File: config.mk
export PLATFORM = ihp-sg13g2
export DESIGN_NAME = multi_producer
export DESIGN_NICKNAME = d
export VERILOG_FILES = /design/src/rtl/multi_producer.sv
export SDC_FILE = /design/constraint.sdc
export NUM_CORES = 1
export LEC_CHECK = 0
export ABC_AREA = 1
export BUFFER_PORTS_ARGS = -buffer_cell sg13g2_buf_4
export CORE_MARGIN = 20
export CORE_UTILIZATION = 50
export CTS_CLUSTER_SIZE = 8
export DETAILED_ROUTE_END_ITERATION = 8
export PLACE_DENSITY = 0.75
export REMOVE_ABC_BUFFERS = 1
export SLEW_MARGIN = 20
export SYNTH_ARGS = -nofsm -noshare
export SYNTH_HDL_FRONTEND = slang
export SYNTH_SLANG_ARGS = --single-unit
export TNS_END_PERCENT = 5
File: constraint.sdc
create_clock -name clk -period 2.98 [get_ports clk]
set_input_delay 0.894 -clock clk [delete_from_list [all_inputs] [get_ports clk]]
set_output_delay 0.894 -clock clk [all_outputs]
set_load 0.005 [all_outputs]
File: src/rtl/multi_producer.sv
// multi_producer: NUM_CH independent burst producers emitting address/ID items under a valid/stall handshake.
// Optional feature macro PRODUCER_STALL_CNT_EN adds per-channel saturating stall counters on stall_count.
`ifndef ADDRESS_WIDTH
`define ADDRESS_WIDTH 32
`endif
`ifndef ID_WIDTH
`define ID_WIDTH 8
`endif

module multi_producer #(
    parameter int NUM_CH    = 2,
    parameter int ADDR_W    = `ADDRESS_WIDTH,
    parameter int ID_W      = `ID_WIDTH,
    parameter int SEQ_W     = 4,
    parameter int STRIDE    = 4,
    parameter int BURST_LEN = 16
) (
    input  logic                     clk,
    input  logic                     reset,
    input  logic [NUM_CH-1:0]        start,
    input  logic [NUM_CH-1:0]        in_stall,
    output logic [NUM_CH*ADDR_W-1:0] out_address,
    output logic [NUM_CH*ID_W-1:0]   out_id,
    output logic [NUM_CH-1:0]        out_valid,
    output logic [NUM_CH-1:0]        done,
    output logic                     busy
`ifdef PRODUCER_STALL_CNT_EN
    ,
    output logic [NUM_CH*16-1:0]     stall_count
`endif
);

    typedef enum logic [1:0] {
        ST_IDLE   = 2'd0,
        ST_ACTIVE = 2'd1,
        ST_DONE   = 2'd2
    } state_t;

    localparam int TAG_W = ID_W - SEQ_W;
    localparam int CNT_W = (BURST_LEN > 1) ? $clog2(BURST_LEN) : 1;
    localparam logic [CNT_W-1:0]  LAST_CNT = CNT_W'(BURST_LEN - 1);
    localparam logic [ADDR_W-1:0] STRIDE_V = ADDR_W'(STRIDE);

    logic [NUM_CH-1:0] active_s;
    logic              busy_r;

    for (genvar c = 0; c < NUM_CH; c++) begin : g_ch
        localparam logic [TAG_W-1:0] TAG = TAG_W'(c + 1);

        state_t            state_r, state_s;
        logic [ADDR_W-1:0] addr_r, addr_s;
        logic [ID_W-1:0]   id_r, id_s;
        logic [CNT_W-1:0]  cnt_r, cnt_s;
        logic              valid_r, valid_s;
        logic              done_r, done_s;

        // Next-state and next-output logic for one channel; the ID tag is fixed per channel.
        always_comb begin
            state_s = state_r;
            addr_s  = addr_r;
            id_s    = id_r;
            cnt_s   = cnt_r;
            valid_s = 1'b0;
            done_s  = 1'b0;
            case (state_r)
                ST_IDLE: begin
                    if (start[c]) begin
                        state_s = ST_ACTIVE;
                        addr_s  = {ADDR_W{1'b0}};
                        id_s    = {TAG, {SEQ_W{1'b0}}};
                        cnt_s   = {CNT_W{1'b0}};
                        valid_s = 1'b1;
                    end else begin
                        state_s = ST_IDLE;
                    end
                end
                ST_ACTIVE: begin
                    if (in_stall[c]) begin
                        valid_s = 1'b1;
                    end else if (cnt_r == LAST_CNT) begin
                        state_s = ST_DONE;
                        done_s  = 1'b1;
                    end else begin
                        addr_s  = addr_r + STRIDE_V;
                        id_s    = {TAG, id_r[SEQ_W-1:0] + SEQ_W'(1)};
                        cnt_s   = cnt_r + CNT_W'(1);
                        valid_s = 1'b1;
                    end
                end
                ST_DONE: begin
                    state_s = ST_IDLE;
                end
                default: begin
                    state_s = ST_IDLE;
                end
            endcase
        end

        // Channel state and registered outputs.
        always_ff @(posedge clk) begin
            if (reset) begin
                state_r <= ST_IDLE;
                addr_r  <= {ADDR_W{1'b0}};
                id_r    <= {ID_W{1'b0}};
                cnt_r   <= {CNT_W{1'b0}};
                valid_r <= 1'b0;
                done_r  <= 1'b0;
            end else begin
                state_r <= state_s;
                addr_r  <= addr_s;
                id_r    <= id_s;
                cnt_r   <= cnt_s;
                valid_r <= valid_s;
                done_r  <= done_s;
            end
        end

`ifdef PRODUCER_STALL_CNT_EN
        logic [15:0] stall_cnt_r;

        // Saturating count of cycles an offered item is held back by the consumer.
        always_ff @(posedge clk) begin
            if (reset) begin
                stall_cnt_r <= 16'h0000;
            end else if ((state_r == ST_IDLE) && start[c]) begin
                stall_cnt_r <= 16'h0000;
            end else if (valid_r && in_stall[c] && (stall_cnt_r != 16'hFFFF)) begin
                stall_cnt_r <= stall_cnt_r + 16'h0001;
            end else begin
                stall_cnt_r <= stall_cnt_r;
            end
        end

        assign stall_count[c*16 +: 16] = stall_cnt_r;
`endif

        assign active_s[c]                   = (state_s != ST_IDLE);
        assign out_address[c*ADDR_W +: ADDR_W] = addr_r;
        assign out_id[c*ID_W +: ID_W]          = id_r;
        assign out_valid[c]                    = valid_r;
        assign done[c]                         = done_r;
    end

    // Busy tracks the post-edge state of every channel so it is aligned with the channel outputs.
    always_ff @(posedge clk) begin
        if (reset) begin
            busy_r <= 1'b0;
        end else begin
            busy_r <= |active_s;
        end
    end

    assign busy = busy_r;

endmodule

File: ihp-sg13g2_excerpts/config.mk
# Excerpt of ihp-sg13g2/config.mk
# The design's config.mk overrides what is set with ?=.
export DONT_USE_CELLS += \
sg13g2_lgcp_1 \
sg13g2_sighold \
sg13g2_slgcp_1 \
sg13g2_dfrbp_2
export IO_PLACER_V ?= Metal2
export IO_PLACER_H ?= Metal3
export CORE_MARGIN ?= 17.5
export PLACE_DENSITY ?= 0.65
export MIN_ROUTING_LAYER    ?= Metal2
export MAX_ROUTING_LAYER    ?= Metal5
File: ihp-sg13g2_excerpts/tech.lef
# Excerpt of ihp-sg13g2/lef/sg13g2_tech.lef
LAYER Metal1
  TYPE ROUTING ;
  DIRECTION HORIZONTAL ;
  PITCH 0.42 ;
  WIDTH 0.16 ;
END Metal1
LAYER Metal2
  TYPE ROUTING ;
  DIRECTION VERTICAL ;
  PITCH 0.48 ;
  WIDTH 0.20 ;
END Metal2
LAYER Metal3
  TYPE ROUTING ;
  DIRECTION HORIZONTAL ;
  PITCH 0.42 ;
  WIDTH 0.20 ;
END Metal3
LAYER Metal4
  TYPE ROUTING ;
  DIRECTION VERTICAL ;
  PITCH 0.48 ;
  WIDTH 0.20 ;
END Metal4
LAYER Metal5
  TYPE ROUTING ;
  DIRECTION HORIZONTAL ;
  PITCH 0.42 ;
  WIDTH 0.20 ;
END Metal5
# Excerpt of ihp-sg13g2/lef/sg13g2_stdcell.lef
SITE CoreSite
  CLASS CORE ;
  SIZE 0.48 BY 3.78 ;
END CoreSite
File: ihp-sg13g2_excerpts/setRC.tcl
# Excerpt of ihp-sg13g2/setRC.tcl
# Resistance in kohm and capacitance in pF, per um of wire. Final timing uses extracted values instead.
set_layer_rc -layer Metal2 -resistance 2.53519E-03 -capacitance 1.69121E-04
set_layer_rc -layer Metal3 -resistance 1.54329E-03 -capacitance 1.82832E-04
set_layer_rc -layer Metal4 -resistance 6.31424E-04 -capacitance 1.66454E-04
set_layer_rc -layer Metal5 -resistance 6.84051E-04 -capacitance 8.57431E-05
set_wire_rc -signal -resistance 2.07259E-03 -capacitance 1.73072E-04
set_wire_rc -clock -resistance 2.48603E-03 -capacitance 1.44812E-04
File: ihp-sg13g2_excerpts/cells.lib
/* Parts of the Liberty data used for synthesis and timing (excerpt, values as in the source).
   Cells: for some kinds of gate, the type with the most instances after synthesis of the first run.
   Some cells of the worst setup path after synthesis of the first run are included. Some of that
   path's arcs have their delay table, with only the index points near the path's slews and loads.
   The other tables are samples, cut to their first index points. Other cells, attributes and tables
   are omitted. */
/* ihp-sg13g2/lib/sg13g2_stdcell_typ_1p20V_25C.lib */
library (sg13g2_stdcell_typ_1p20V_25C) {
  delay_model : table_lookup;
  capacitive_load_unit (1,pf);
  leakage_power_unit : "1pW";
  time_unit : "1ns";
  voltage_unit : "1V";
  input_threshold_pct_fall : 50;
  input_threshold_pct_rise : 50;
  nom_temperature : 25;
  nom_voltage : 1.2;
  output_threshold_pct_fall : 50;
  output_threshold_pct_rise : 50;
  slew_lower_threshold_pct_fall : 20;
  slew_lower_threshold_pct_rise : 20;
  slew_upper_threshold_pct_fall : 80;
  slew_upper_threshold_pct_rise : 80;
  operating_conditions (sg13g2_stdcell_typ_1p20V_25C) {
    process : 1;
    temperature : 25;
    voltage : 1.2;
  }
  power_lut_template (POWER_7x7ds1) {
    variable_1 : input_transition_time;
    variable_2 : total_output_net_capacitance;
  }
  lu_table_template (TIMING_DELAY_7x7ds1) {
    variable_1 : input_net_transition;
    variable_2 : total_output_net_capacitance;
  }
  power_lut_template (passive_POWER_7x1ds1) {
    variable_1 : input_transition_time;
  }
  cell (sg13g2_dfrbpq_1) {
    area : 48.9888;
    cell_leakage_power : 510.516;
    pin (Q) {
      direction : "output";
      function : "IQ";
      max_capacitance : 0.3;
      timing () {
        related_pin : "CLK";
        timing_sense : non_unate;
        timing_type : rising_edge;
        cell_rise (TIMING_DELAY_7x7ds1) {
          index_1 ("0.0186, 0.0966");
          index_2 ("0.001, 0.0234");
          values ( \
            "0.156312, 0.221556", \
            "0.193883, 0.259702" \
          );
        }
      }
    }
    pin (CLK) {
      direction : "input";
      capacitance : 0.00276968;
      internal_power () {
        rise_power (passive_POWER_7x1ds1) {
          index_1 ("0.0186, 0.0966");
          values ( \
            "0.0110468, 0.0106605" \
          );
        }
      }
    }
    pin (D) {
      direction : "input";
      capacitance : 0.00141962;
    }
    pin (RESET_B) {
      direction : "input";
      capacitance : 0.00508666;
    }
    ff (IQ,IQN) {
      clear : "RESET_B'";
      clocked_on : "CLK";
      next_state : "D";
    }
  }
  cell (sg13g2_inv_1) {
    area : 5.4432;
    cell_leakage_power : 63.0032;
    pin (Y) {
      direction : "output";
      function : "!(A)";
      max_capacitance : 0.3;
    }
    pin (A) {
      direction : "input";
      capacitance : 0.00286745;
    }
  }
  cell (sg13g2_nand2_1) {
    area : 7.2576;
    cell_leakage_power : 81.2456;
    pin (Y) {
      direction : "output";
      function : "!(A*B)";
      max_capacitance : 0.3;
      internal_power () {
        related_pin : "B";
        rise_power (POWER_7x7ds1) {
          index_1 ("0.0186, 0.0966, 0.174");
          index_2 ("0.001, 0.0234, 0.039");
          values ( \
            "0.00191815, 0.00206323, 0.00203896", \
            "0.00176814, 0.00192937, 0.00193448", \
            "0.00188254, 0.00186873, 0.00190522" \
          );
        }
      }
    }
    pin (A) {
      direction : "input";
      capacitance : 0.00288593;
    }
    pin (B) {
      direction : "input";
      capacitance : 0.00297812;
    }
  }
  cell (sg13g2_nand3_1) {
    area : 9.072;
    pin (Y) {
      direction : "output";
      function : "!(A*B*C)";
      max_capacitance : 0.3;
      timing () {
        related_pin : "A";
        timing_sense : negative_unate;
        timing_type : combinational;
        cell_fall (TIMING_DELAY_7x7ds1) {
          index_1 ("0.0186, 0.0966");
          index_2 ("0.001, 0.0234");
          values ( \
            "0.0439296, 0.180243", \
            "0.0694206, 0.217081" \
          );
        }
      }
    }
    pin (A) {
      direction : "input";
      capacitance : 0.00287977;
    }
    pin (B) {
      direction : "input";
      capacitance : 0.00300949;
    }
    pin (C) {
      direction : "input";
      capacitance : 0.00297917;
    }
  }
  cell (sg13g2_nor2b_1) {
    area : 9.072;
    pin (Y) {
      direction : "output";
      function : "!(A+!B_N)";
      max_capacitance : 0.3;
      timing () {
        related_pin : "A";
        timing_sense : negative_unate;
        timing_type : combinational;
        cell_rise (TIMING_DELAY_7x7ds1) {
          index_1 ("0.0966, 0.174");
          index_2 ("0.001, 0.0234");
          values ( \
            "0.0582541, 0.20336", \
            "0.0706163, 0.236802" \
          );
        }
      }
    }
    pin (A) {
      direction : "input";
      capacitance : 0.00292348;
    }
    pin (B_N) {
      direction : "input";
      capacitance : 0.00226593;
    }
  }
  cell (sg13g2_nor3_2) {
    area : 16.3296;
    pin (Y) {
      direction : "output";
      function : "!(A+B+C)";
      max_capacitance : 0.6;
      timing () {
        related_pin : "C";
        timing_sense : negative_unate;
        timing_type : combinational;
        cell_rise (TIMING_DELAY_7x7ds1) {
          index_1 ("0.0966, 0.174, 0.3294");
          index_2 ("0.001, 0.0468");
          values ( \
            "0.0695274, 0.282839", \
            "0.0837911, 0.313448", \
            "0.103388, 0.372808" \
          );
        }
      }
    }
    pin (A) {
      direction : "input";
      capacitance : 0.00575969;
    }
    pin (B) {
      direction : "input";
      capacitance : 0.0057518;
    }
    pin (C) {
      direction : "input";
      capacitance : 0.00557185;
    }
  }
}
Yosys cells after proc, flatten, opt, wreduce, memory -nomap -nowiden --
Cells that the tools add are included.
Word-level totals: output and inout port bits 85, input port bits 6, bits in registers 97
Operators by class: equal/unequal tests 10, reductions and logical operators 11, bitwise logic cells 2, multiplexer cells 42, add/subtract/negate cells 6
Operator list (number):
- $mux W32 | 6
- $pmux W32 S2 | 2
- $add A32 B3 Y32 const B | 2
- $mux W8 | 6
- $pmux W8 S2 | 2
- $mux W4 | 6
- $add A4 B1 Y4 const B | 4
- $pmux W4 S2 | 2
- $ne A2 B2 Y1 const B | 6
- $mux W1 | 10
- $eq A4 B4 Y1 const B | 2
- $mux W2 | 4
- $pmux W2 S2 | 2
- $reduce_and A4 Y1 | 2
- $reduce_bool A2 Y1 | 4
- $reduce_or A3 Y1 | 2
- $eq A2 B1 Y1 const B | 2
- $logic_not A2 Y1 | 2
- $pmux W1 S2 | 2
- $not A1 Y1 | 2
- $reduce_or A2 Y1 | 1

Depth between registers and ports, before layout --
Gate-level depths: netlist of the first run.
word-level depth 6, depth in mapped cells 19, gate-level depth less buffers 19

Worst setup path after synthesis of the first run --
Ideal clock, no wire load.
path kind register to register, start register g_ch[0].addr_r[2], end register g_ch[0].addr_r[31], data required time 2.860 ns, setup time 0.120 ns, cell stages (with the launch flop) 14, arrival time 2.003 ns, setup slack 0.857 ns, clock period less this slack 2.123 ns, path through dfrbpq_1 > nand3_1 > nor3_2 > nand4_1 > nor3_2 > nand4_1 > nor3_2 > nand4_1 > nor3_2 > nand4_1 > nor3_2 > nand4_1 > nor2b_1 > nor2_2
Between the ends: word-level cells in the longest chain between the ends 4
Ends and longest elaborated chain:
- from (decl) | line 51 | logic [ADDR_W-1:0] addr_r, addr_s;
- from (signal assigned) | line 103 | addr_r <= {ADDR_W{1'b0}};
- from (signal assigned) | line 110 | addr_r <= addr_s;
- $add A32 B3 Y32 | line 84 | addr_s = addr_r + STRIDE_V;
- $mux W32 | line 80 | end else if (cnt_r == LAST_CNT) begin
- $mux W32 | line 78 | if (in_stall[c]) begin
- $pmux W32 S2 | line 65 | case (state_r)
Every way passes these cells. The select of a mux whose other input is x is not followed. A chain may end at the register's enable or synchronous reset.

Worst setup path in the final report of the first run --
Same ends and word-level chain as after synthesis.

Cells and area after synthesis of the first run, for the excerpt's cell types --
Cells by type:
- nand2_1 | number 89, total area 645.9 sq um
- dfrbpq_1 | number 87, total area 4262.0 sq um
- inv_1 | number 63, total area 342.9 sq um
- nand3_1 | number 30, total area 272.2 sq um
- nor2b_1 | number 10, total area 90.7 sq um
- nor3_2 | number 6, total area 98.0 sq um
- other types (21) | number 241, total area 2227.7 sq um
- total | number 526, total area 7939.4 sq um

Cell delays on the worst setup path before layout of the first run --
Ideal clock, no wire load.
Start of the path: path kind register to register, clock arrival at the launching flip-flop 0.0000 ns
Arc by arc:
- dfrbpq_1 | arc CLK to Q, edges rise to rise, input slew 0.0000 ns, load 0.0208 pF, arc delay 0.2048 ns, arrival at the output 0.2048 ns
- nand3_1 | arc A to Y, edges rise to fall, input slew 0.0930 ns, load 0.0114 pF, arc delay 0.1366 ns, arrival at the output 0.3413 ns
- nor3_2 | arc C to Y, edges fall to rise, input slew 0.1247 ns, load 0.0134 pF, arc delay 0.1340 ns, arrival at the output 0.4753 ns
- nand4_1 | arc A to Y, edges rise to fall, input slew 0.1321 ns, load 0.0112 pF, arc delay 0.1796 ns, arrival at the output 0.6549 ns
- nor3_2 | arc C to Y, edges fall to rise, input slew 0.1688 ns, load 0.0134 pF, arc delay 0.1446 ns, arrival at the output 0.7995 ns
- nand4_1 | arc A to Y, edges rise to fall, input slew 0.1380 ns, load 0.0112 pF, arc delay 0.1815 ns, arrival at the output 0.9810 ns
- nor3_2 | arc C to Y, edges fall to rise, input slew 0.1696 ns, load 0.0088 pF, arc delay 0.1217 ns, arrival at the output 1.1027 ns
- nand4_1 | arc A to Y, edges rise to fall, input slew 0.1119 ns, load 0.0112 pF, arc delay 0.1726 ns, arrival at the output 1.2753 ns
- nor3_2 | arc C to Y, edges fall to rise, input slew 0.1654 ns, load 0.0088 pF, arc delay 0.1208 ns, arrival at the output 1.3961 ns
- nand4_1 | arc A to Y, edges rise to fall, input slew 0.1113 ns, load 0.0112 pF, arc delay 0.1724 ns, arrival at the output 1.5685 ns
- nor3_2 | arc C to Y, edges fall to rise, input slew 0.1653 ns, load 0.0117 pF, arc delay 0.1356 ns, arrival at the output 1.7041 ns
- nand4_1 | arc A to Y, edges rise to fall, input slew 0.1282 ns, load 0.0084 pF, arc delay 0.1541 ns, arrival at the output 1.8582 ns
- nor2b_1 | arc A to Y, edges fall to rise, input slew 0.1405 ns, load 0.0058 pF, arc delay 0.0986 ns, arrival at the output 1.9568 ns
- nor2_2 | arc A to Y, edges rise to fall, input slew 0.0863 ns, load 0.0014 pF, arc delay 0.0464 ns, arrival at the output 2.0032 ns
At the end point: arrival time 2.0032 ns, data required time 2.8599 ns, setup slack 0.8567 ns

==> impl_metrics.py, run 1 <==
metrics = {
    "status": {
        "status": "finished, violations left",
        "failed_checks": "max-fanout violations",
    },
    "drt": {
        "totalWireLength_mm": 14.7,
        "final_antenna_net_count": 0,
        "viasPerCell": 5.45,
        "drcViolationCount": 0,
        "drtIter0Drc": 190,
        "via_count": 3911,
        "wl_per_cell_um": 20.4,
        "dr.pass1.iters": 4,
    },
    "die": {
        "rows": 32,
        "initial_core_util": 0.522,
        "die_area_um2": 27600,
        "coreArea_um2": 15200,
        "ios": 91,
        "die_x_um": 166,
        "nWellTaps": 0,
        "die_h_um": 166,
    },
    "synthesis": {
        "ys_seq_elements": 87,
        "syn_area_per_cell_um2": 15.1,
        "syn_inst": 526,
        "synth_top_area_share": 0.537,
        "synth_cell_type_count": 27,
        "synthesis.area_um2": 7940,
        "yosys_warnings": 1,
        "synth-main-ff-cell": "dfrbpq_1",
        "synth.area.top_cells": "dfrbpq_1 54%, nand2_1 8.1%, a21oi_1 5.4%",
        "yosys.area.top_type": "dfrbpq_1",
        "ys_seq_area_frac": 0.537,
    },
    "setup_path": {
        "crit_buf_inv": 0,
        "slowest_stage": "nand4_1",
        "max_stage_delay_ps": 240,
        "r2r_cells": 13,
        "worstReg2RegEnd": "g_ch[0].addr_r[31]$_SDFFE_PP0P_",
        "r2r-start": "g_ch[0].addr_r[2]$_SDFFE_PP0P_",
        "end_kind": "flip-flop",
        "worstPathRequired_ps": 3200,
        "crit_path_cell_trace": "nand3_1 > nor3_2 > nand4_1 > nor3_2 > nand4_1 > nor3_2 > nand4_1 > nor3_2 > nand4_1 > nor3_2 > nand4_1 > nor2b_1 > nor2_2",
        "critical-path-top-delay-family": "simple AND/OR/NAND/NOR gates",
        "cp-start-kind": "flip-flop",
        "cp_max_fo": 6,
        "critPathKind": "reg2reg",
        "arrival_ps": 2820,
        "r2r_setup_slack_ps": 380,
    },
    "timing": {
        "worst_slack_ps": 383,
        "slew_viol_final": 0,
        "finalSetupTns_ps": 0,
        "setup_viol": 0,
        "maxSlewHeadroom": 0.861,
        "hold_viol": 0,
        "drv_fanout": 1,
        "post-route-period-util": 0.872,
        "rsz0062_at_grt": "false",
        "worst_pin_slew_ps": 348,
        "fmax_mhz": 385,
        "fin_worst_skew_ps": 3.81,
        "fin_crit_ps": 2600,
    },
    "global_routing": {
        "grt_max_degree": 17,
        "grt_pass1_vias": 3862,
        "antenna_found_initial": 0,
        "grt.total_usage": 0.0740,
        "grt_overflow": 0,
        "grt_pass1_wl_mm": 24.0,
    },
    "placed_design": {
        "portBuffers": 80,
        "preCtsSetupSlack_ps": 451,
        "placedCellCount": 691,
        "gp_congestion": 0.507,
        "place_hpwl_mm": 11.6,
    },
    "cts": {
        "cts_tree": "built",
        "cts_buffer_depth": 2,
        "cts.sinks": 87,
        "cts_setup_buffers": 0,
        "clk_latency_ps": 340,
        "cts_hold_buf": 0,
        "cts_buffers": 17,
        "path_clk_slew_ps": 40,
        "cts_resized": 0,
        "htreeDepth": 4,
        "clockRootBuffer": "buf_4",
    },
    "cells_and_area": {
        "fillCellCount": 766,
        "nets": 716,
        "final_common_cell": "nand2_1",
        "finalNonFillerCells": 717,
        "final_cell_mix": "89 x nand2_1, 87 x dfrbpq_1, 87 x tiehi",
        "antennaDiodeCount": 0,
        "layout-drive-gt1-share": 0.148,
        "area_growth_pct": 27.9,
    },
    "run": {
        "cap_violations": 0,
    },
    "min_path": {
        "min_to": "g_ch[1].id_r[5]$_SDFFE_PP0P_",
        "min_from": "g_ch[1].id_r[5]$_SDFFE_PP0P_",
        "hold_path_class": "reg2reg",
        "hold_depth": 2,
    },
    "power_and_ir_drop": {
        "ir_worst_vdd_mv": 2.73,
        "leakage_nw": 370,
        "power.density_nw_per_um2": 239,
    },
}
where the power goes:
part	total [W]	switching [W]	internal (W)
Sequential	0.00160	0.00000786	0.00160
Clock	0.000714	0.000300	0.000414
Combinational	0.000104	0.0000725	0.0000319
synthesized netlist by cell type (all sizes together), types with 14 or more instances:
library cell,number
inv,63
a221oi,15
nand3,30
nand2b,16
a21oi,47
nand2,90
nor3,32
nand4,14
buf,34
o21ai,20
dfrbpq,87
nor2,42
how the worst max path moves through the flow:
| stage | from | endpoint | slack [ps] | depth (start not counted) |
|---|---|---|---|---|
| 2_1_floorplan | in_stall[0] | g_ch[0].id_r[3]$_SDFFE_PP0P_ | 90 | 9 |
| 3_3_place_gp | g_ch[0].addr_r[2]$_SDFFE_PP0P_ | g_ch[0].addr_r[31]$_SDFFE_PP0P_ | 620 | 13 |
| 3_5_place_dp | g_ch[0].addr_r[2]$_SDFFE_PP0P_ | g_ch[0].addr_r[31]$_SDFFE_PP0P_ | 450 | 13 |
| 4_1_cts | g_ch[0].addr_r[3]$_SDFFE_PP0P_ | g_ch[0].addr_r[31]$_SDFFE_PP0P_ | 420 | 14 |
| 5_1_grt | g_ch[0].addr_r[3]$_SDFFE_PP0P_ | g_ch[0].addr_r[31]$_SDFFE_PP0P_ | 120 | 13 |
| 6_report | g_ch[0].addr_r[2]$_SDFFE_PP0P_ | g_ch[0].addr_r[31]$_SDFFE_PP0P_ | 380 | 13 |
state kept, by name, indices dropped and copies added, names as in the netlist:
signal        count
busy              1
g_ch.addr_r      60
g_ch.cnt_r        8
g_ch.valid_r      2
g_ch.id_r        10
g_ch.state_r      4
g_ch.done_r       2
worst min-delay path, stage by stage, from the launching register on:
cell	delay [ps]
dfrbpq_1	180
inv_1	30
a21oi_1	50
stage by stage:
stage | power [W] | util | area (µm²) | hold WS (ps)
after floorplan | 0.00167 | - | 8380 | 262
after CTS | 0.00244 | 0.668 | 10200 | 297
final | 0.00242 | 0.668 | 10200 | 299
after detailed placement | 0.00172 | 0.639 | 9720 | 282
after global placement | 0.00172 | 0.639 | 9720 | 273
after global routing | 0.00250 | 0.668 | 10200 | 304
metal layers:
| layer | global-route usage | up-vias | wire length, µm |
|---|---|---|---|
| Metal1 | - | 2103 | - |
| Metal2 | 0.193 | 1729 | 8010 |
| Metal3 | 0.113 | 77 | 6330 |
| Metal4 | 0 | 2 | 296 |
| Metal5 | 0 | - | 14 |
layout make-up:
cell class	instances	area (µm²)	area share
Multi-Input combinational cell	340	3070	0.303
Tie cell	97	704	0.0693
Clock inverter	9	49.0	0.00482
Sequential cell	87	4260	0.420
Timing Repair Buffer	104	1340	0.131
Clock buffer	17	392	0.0386
Inverter	63	343	0.0338
logic make-up after synthesis:
group,Yosys count,synth area share
DFF,87,0.537
buffers and inverters,97,0.0743
and+or+nand+nor,243,0.260
xor gates and xnor gates,5,0.00914
other,2,0.00183
AOI/OAI and AO/OA,92,0.118
Note: power is estimated with default switching activity, not from simulation.
==> run 2: changes to the inputs <==
--- a/config.mk
+++ b/config.mk
@@ -7,11 +7,13 @@
 export LEC_CHECK = 0
 export ABC_AREA = 1
 export BUFFER_PORTS_ARGS = -buffer_cell sg13g2_buf_4
+export CELL_PAD_IN_SITES_DETAIL_PLACEMENT = 1
+export CELL_PAD_IN_SITES_GLOBAL_PLACEMENT = 1
 export CORE_MARGIN = 20
-export CORE_UTILIZATION = 50
+export CORE_UTILIZATION = 43
 export CTS_CLUSTER_SIZE = 8
 export DETAILED_ROUTE_END_ITERATION = 8
-export PLACE_DENSITY = 0.75
+export PLACE_DENSITY_LB_ADDON = 0.1
 export REMOVE_ABC_BUFFERS = 1
 export SLEW_MARGIN = 20
 export SYNTH_ARGS = -nofsm -noshare
==> run 2 against run 1 <==
The run still ends with max-fanout violations unresolved. Non-clock buffer count up 2. Routed wire length up 10%. Utilization down 10 points. Total power up 0.68%. Critical path depth up 1. Critical endpoint is now g_ch[0].addr_r[30]$_SDFFE_PP0P_.
==> impl_metrics.py, run 2 (synthesis gave the netlist of run 1 again) <==
metrics = {
    "timing": {
        "slew_viol_final": 0,
        "worst_pin_slew_ps": 493,
        "fin_worst_skew_ps": 3.83,
        "finalSetupTns_ps": 0,
        "setup_viol": 0,
        "post-route-period-util": 0.848,
        "fmax_mhz": 396,
        "hold_viol": 0,
        "maxSlewHeadroom": 0.803,
        "drv_fanout": 1,
        "rsz0062_at_grt": "false",
        "fin_crit_ps": 2530,
    },
    "status": {
        "status": "finished, violations left",
        "failed_checks": "max-fanout violations",
    },
    "setup_path": {
        "end_kind": "flip-flop",
        "critPathKind": "reg2reg",
        "slowest_stage": "dfrbpq_1",
        "critical-path-top-delay-family": "simple AND/OR/NAND/NOR gates",
        "arrival_ps": 2740,
        "cp-start-kind": "flip-flop",
        "crit_buf_inv": 0,
        "worstPathRequired_ps": 3190,
        "cp_max_fo": 6,
        "cpMostUsedCell": "nand4_1",
        "max_stage_delay_ps": 240,
        "crit_path_cell_trace": "nand2_1 > nor3_1 > nand4_1 > nor3_1 > nand4_1 > nor3_1 > nand4_1 > nor3_1 > nand4_1 > nor3_2 > nand4_1 > nand2b_1 > nand2_1 > a21oi_1",
    },
    "drt": {
        "viasPerCell": 5.34,
        "drtIter0Drc": 181,
        "via_count": 3841,
        "totalWireLength_mm": 16.1,
        "dr.pass1.iters": 4,
        "final_antenna_net_count": 0,
        "wl_per_cell_um": 22.5,
        "drcViolationCount": 0,
    },
    "cts": {
        "clk_latency_ps": 340,
        "cts_buffer_depth": 2,
        "path_clk_slew_ps": 40,
        "cts_resized": 0,
        "cts.sinks": 87,
        "cts_buffers": 17,
        "cts_hold_buf": 0,
        "cts_setup_buffers": 0,
        "clockRootBuffer": "buf_4",
        "htreeDepth": 4,
        "cts_tree": "built",
    },
    "die": {
        "die_x_um": 176,
        "coreArea_um2": 17900,
        "die_h_um": 176,
        "initial_core_util": 0.443,
        "die_area_um2": 30900,
        "ios": 91,
        "rows": 35,
        "nWellTaps": 0,
    },
    "placed_design": {
        "gp_congestion": 0.499,
        "place_hpwl_mm": 12.9,
        "placedCellCount": 693,
        "portBuffers": 80,
    },
    "cells_and_area": {
        "reg_top3": "g_ch.addr_r x60, g_ch.id_r x10, g_ch.cnt_r x8",
        "utilization": 0.568,
        "largest_register_ffs": 60,
        "finalNonFillerCells": 719,
        "area_growth_pct": 28.1,
        "regMostFlops": "g_ch.addr_r",
        "layout-drive-gt1-share": 0.147,
        "final_common_cell": "nand2_1",
        "antennaDiodeCount": 0,
        "nets": 718,
        "final_cell_mix": "89 x nand2_1, 87 x dfrbpq_1, 87 x tiehi",
    },
    "power_and_ir_drop": {
        "ir_worst_vdd_mv": 2.49,
        "p_total_w": 0.00244,
        "power.density_nw_per_um2": 240,
        "leakage_nw": 459,
    },
    "global_routing": {
        "antenna_found_initial": 0,
        "grt_pass1_vias": 4004,
        "grt_overflow": 0,
        "grt.total_usage": 0.0720,
        "grt_max_degree": 17,
        "grt_pass1_wl_mm": 25.9,
    },
    "run": {
        "cap_violations": 0,
    },
    "min_path": {
        "hold_path_class": "reg2reg",
    },
}
-- run 2: worst reg2reg max path, delay by kind of cell, from the launching register on --
| family | cells | stage delay [ps] |
|---|---|---|
| AND/OR/NAND/NOR | 13 | 2100 |
| flip-flops | 1 | 240 |
| AO/OA/AOI/OAI | 1 | 70 |
-- run 2: layer usage --
layer | GRT usage | routed length [µm] | up-vias
Metal1 | - | - | 2105
Metal2 | 0.195 | 9380 | 1700
Metal3 | 0.104 | 6570 | 36
Metal4 | 0 | 196 | 0
Metal5 | 0 | 0 | -
-- run 2: stage by stage --
step | worst slack, ps | cell area [µm²] | hold slack (ps)
after detailed placement | 498 | 9730 | 283
after floorplan | 90.8 | 8380 | 262
after global placement | 583 | 9730 | 273
final | 453 | 10200 | 290
after global routing | 157 | 10200 | 328
after CTS | 463 | 10200 | 291
-- run 2: cell type report --
| cell class | instances | area (µm²) |
|---|---|---|
| multi-input cells | 340 | 3070 |
| clock inverters | 9 | 49.0 |
| clock buffers | 17 | 392 |
| flip-flops and latches | 87 | 4260 |
| repair buffers | 106 | 1350 |
| tie cells | 97 | 704 |
| fillers | 1241 | 7730 |
| inverters | 63 | 343 |
-- run 2: path summary, 6_finish.rpt --
path	startpoint	to	slack [ps]	cells past startpoint
worst max-delay path	g_ch[0].addr_r[2]$_SDFFE_PP0P_	g_ch[0].addr_r[30]$_SDFFE_PP0P_	450	14
worst min-delay path	g_ch[0].cnt_r[3]$_SDFFE_PP0P_	g_ch[0].cnt_r[3]$_SDFFE_PP0P_	290	2
worst max register to register	g_ch[0].addr_r[2]$_SDFFE_PP0P_	g_ch[0].addr_r[30]$_SDFFE_PP0P_	450	14
worst min register to register	g_ch[0].cnt_r[3]$_SDFFE_PP0P_	g_ch[0].cnt_r[3]$_SDFFE_PP0P_	290	2
-- run 2: where the power goes --
group          internal, W  total, W  switching [W]
logic            0.0000326  0.000109      0.0000763
registers          0.00160   0.00161     0.00000836
clock network     0.000414  0.000726       0.000311
==> run 3: changes to the inputs <==
==> constraint.sdc (replaced) <==
create_clock -name clk -period 2.5 [get_ports clk]
set_input_delay 0.75 -clock clk [delete_from_list [all_inputs] [get_ports clk]]
set_output_delay 0.75 -clock clk [all_outputs]
set_load 0.005 [all_outputs]
==> run 3 against run 2 <==
The run still ends with max-fanout violations unresolved. Routed wire length is 5.1% higher. Sequential cell count stayed put. Total power up 19%. Worst setup slack got worse by 340 ps. Cell count is 4.0% higher. Die area unchanged. Via count grew 3.2%.
==> impl_metrics.py, run 3 (synthesis gave the netlist of run 1 again) <==
metrics = {
    "placed_design": {
        "gp_congestion": 0.498,
        "placedCellCount": 700,
        "place_hpwl_mm": 13.4,
        "portBuffers": 80,
    },
    "die": {
        "coreArea_um2": 17900,
        "ios": 91,
        "rows": 35,
        "die_area_um2": 30900,
        "die_h_um": 176,
        "initial_core_util": 0.443,
        "die_x_um": 176,
        "nWellTaps": 0,
    },
    "setup_path": {
        "r2r-start": "g_ch[0].addr_r[2]$_SDFFE_PP0P_",
        "end_kind": "flip-flop",
        "critPathKind": "reg2reg",
        "worstPathRequired_ps": 2720,
        "r2r_setup_slack_ps": 110,
        "cp_max_fo": 4,
        "r2r_cells": 14,
        "cp-start-kind": "flip-flop",
        "worstReg2RegEnd": "g_ch[0].addr_r[31]$_SDFFE_PP0P_",
        "arrival_ps": 2610,
    },
    "global_routing": {
        "antenna_found_initial": 0,
        "grt.total_usage": 0.0744,
        "grt_pass1_vias": 4054,
        "grt_overflow": 0,
        "grt_pass1_wl_mm": 26.8,
        "grt_max_degree": 17,
    },
    "min_path": {
        "hold_path_class": "reg2reg",
        "min_from": "g_ch[0].cnt_r[3]$_SDFFE_PP0P_",
        "min_to": "g_ch[0].cnt_r[3]$_SDFFE_PP0P_",
        "hold_depth": 2,
    },
    "power_and_ir_drop": {
        "internal_power_w": 0.00244,
        "leakage_nw": 438,
        "switching_share": 0.163,
        "p_total_w": 0.00291,
        "combPwrFrac": 0.046,
        "ir_worst_vdd_mv": 5.16,
        "switchingPower_w": 0.000474,
        "power.density_nw_per_um2": 279,
        "seqPwrFrac": 0.657,
        "power_frac_clock": 0.297,
    },
    "timing": {
        "worst_pin_slew_ps": 366,
        "slew_viol_final": 0,
        "drv_fanout": 1,
        "hold_viol": 0,
        "fin_worst_skew_ps": 3.70,
        "fin_crit_ps": 2390,
        "rsz0062_at_grt": "true",
        "fmax_mhz": 419,
        "setup_viol": 0,
        "maxSlewHeadroom": 0.854,
        "post-route-period-util": 0.956,
    },
    "cells_and_area": {
        "regMostFlops": "g_ch.addr_r",
        "largest_register_ffs": 60,
        "area_growth_pct": 31.6,
        "layout-drive-gt1-share": 0.163,
        "nets": 747,
        "finalNonFillerCells": 748,
        "reg_top3": "g_ch.addr_r x60, g_ch.id_r x10, g_ch.cnt_r x8",
        "final_cell_mix": "88 x nand2_1, 87 x tiehi, 83 x dfrbpq_1",
        "final_common_cell": "nand2_1",
        "antennaDiodeCount": 0,
    },
    "cts": {
        "htreeDepth": 4,
        "cts.sinks": 87,
        "cts_buffer_depth": 2,
        "clk_latency_ps": 330,
        "cts_tree": "built",
        "path_clk_slew_ps": 40,
        "clockRootBuffer": "buf_4",
        "cts_buffers": 17,
    },
    "status": {
        "status": "finished, violations left",
        "failed_checks": "max-fanout violations",
    },
    "drt": {
        "totalWireLength_mm": 17.0,
        "viasPerCell": 5.30,
        "drcViolationCount": 0,
        "wl_per_cell_um": 22.7,
        "via_count": 3962,
        "drtIter0Drc": 124,
        "dr.pass1.iters": 4,
        "final_antenna_net_count": 0,
    },
    "run": {
        "cap_violations": 0,
    },
}
run 3: what timing repair did:
item / CTS / global route
setup endpoints to repair: 0 / 14
gates resized for setup: 0 / 14
setup buffers: 0 / 22
hold buffers: 0 / 0
run 3: worst max-delay path, cell delays in order (launching register included):
cell      delay (ps)
dfrbpq_2         200
nand3_1          160
nor3_2           160
nand4_1          220
nor3_2           160
nand4_1          180
nor3_2           130
nand4_1          160
nor3_2           170
nand4_1          220
nor3_2           160
nand4_1          190
nand2b_2          60
nand2_2           50
nor2_2            50
run 3: layout make-up:
cell class              instances  area, µm²
clock buffers                  17        392
repair buffers                135       1560
clock inverters                 9       49.0
inverters                      63        343
tie cells                      97        704
multi-input cells             340       3130
flip-flops and latches         87       4270
fillers                      1261       7460
run 3: metrics by stage:
stage	cell area (µm²)	TNS, ps	hold slack [ps]	setup WS, ps	utilization
after floorplan	8380	-719	262	-245	-
after global placement	9780	0	274	141	0.546
after detailed placement	9780	0	280	50.8	0.546
after CTS	10200	0	289	23.3	0.571
after global routing	10400	-302	301	-101	0.583
final	10400	0	285	111	0.583
run 3: how the worst max path moves through the flow:
| stage | startpoint | end | cells after the start |
|---|---|---|---|
| 2_1_floorplan | in_stall[0] | g_ch[0].id_r[3]$_SDFFE_PP0P_ | 9 |
| 3_3_place_gp | g_ch[0].addr_r[2]$_SDFFE_PP0P_ | g_ch[0].addr_r[31]$_SDFFE_PP0P_ | 13 |
| 3_5_place_dp | g_ch[0].addr_r[2]$_SDFFE_PP0P_ | g_ch[0].addr_r[29]$_SDFFE_PP0P_ | 14 |
| 4_1_cts | g_ch[0].addr_r[2]$_SDFFE_PP0P_ | g_ch[0].addr_r[30]$_SDFFE_PP0P_ | 14 |
| 5_1_grt | g_ch[0].addr_r[2]$_SDFFE_PP0P_ | g_ch[0].addr_r[31]$_SDFFE_PP0P_ | 14 |
| 6_report | g_ch[0].addr_r[2]$_SDFFE_PP0P_ | g_ch[0].addr_r[31]$_SDFFE_PP0P_ | 14 |
run 3: layer usage:
metal / routed length [µm] / up-vias / global-route usage / share of wire
Metal1: - / 2151 / - / -
Metal2: 10200 / 1775 / 0.207 / 0.60
Metal3: 6580 / 34 / 0.103 / 0.39
Metal4: 149 / 2 / 0 / 0.0088
Metal5: 12 / - / 0 / 0.00071
run 3: power by group through the flow:
stage / clock network (W) / logic [W] / registers (W)
finish: 0.000864 / 0.000134 / 0.00191
floorplan: 0 / 0.0000636 / 0.00193
global route: 0.000942 / 0.000154 / 0.00191
global placement: 0 / 0.000128 / 0.00193
CTS: 0.000889 / 0.000131 / 0.00191
detailed placement: 0 / 0.000131 / 0.00193
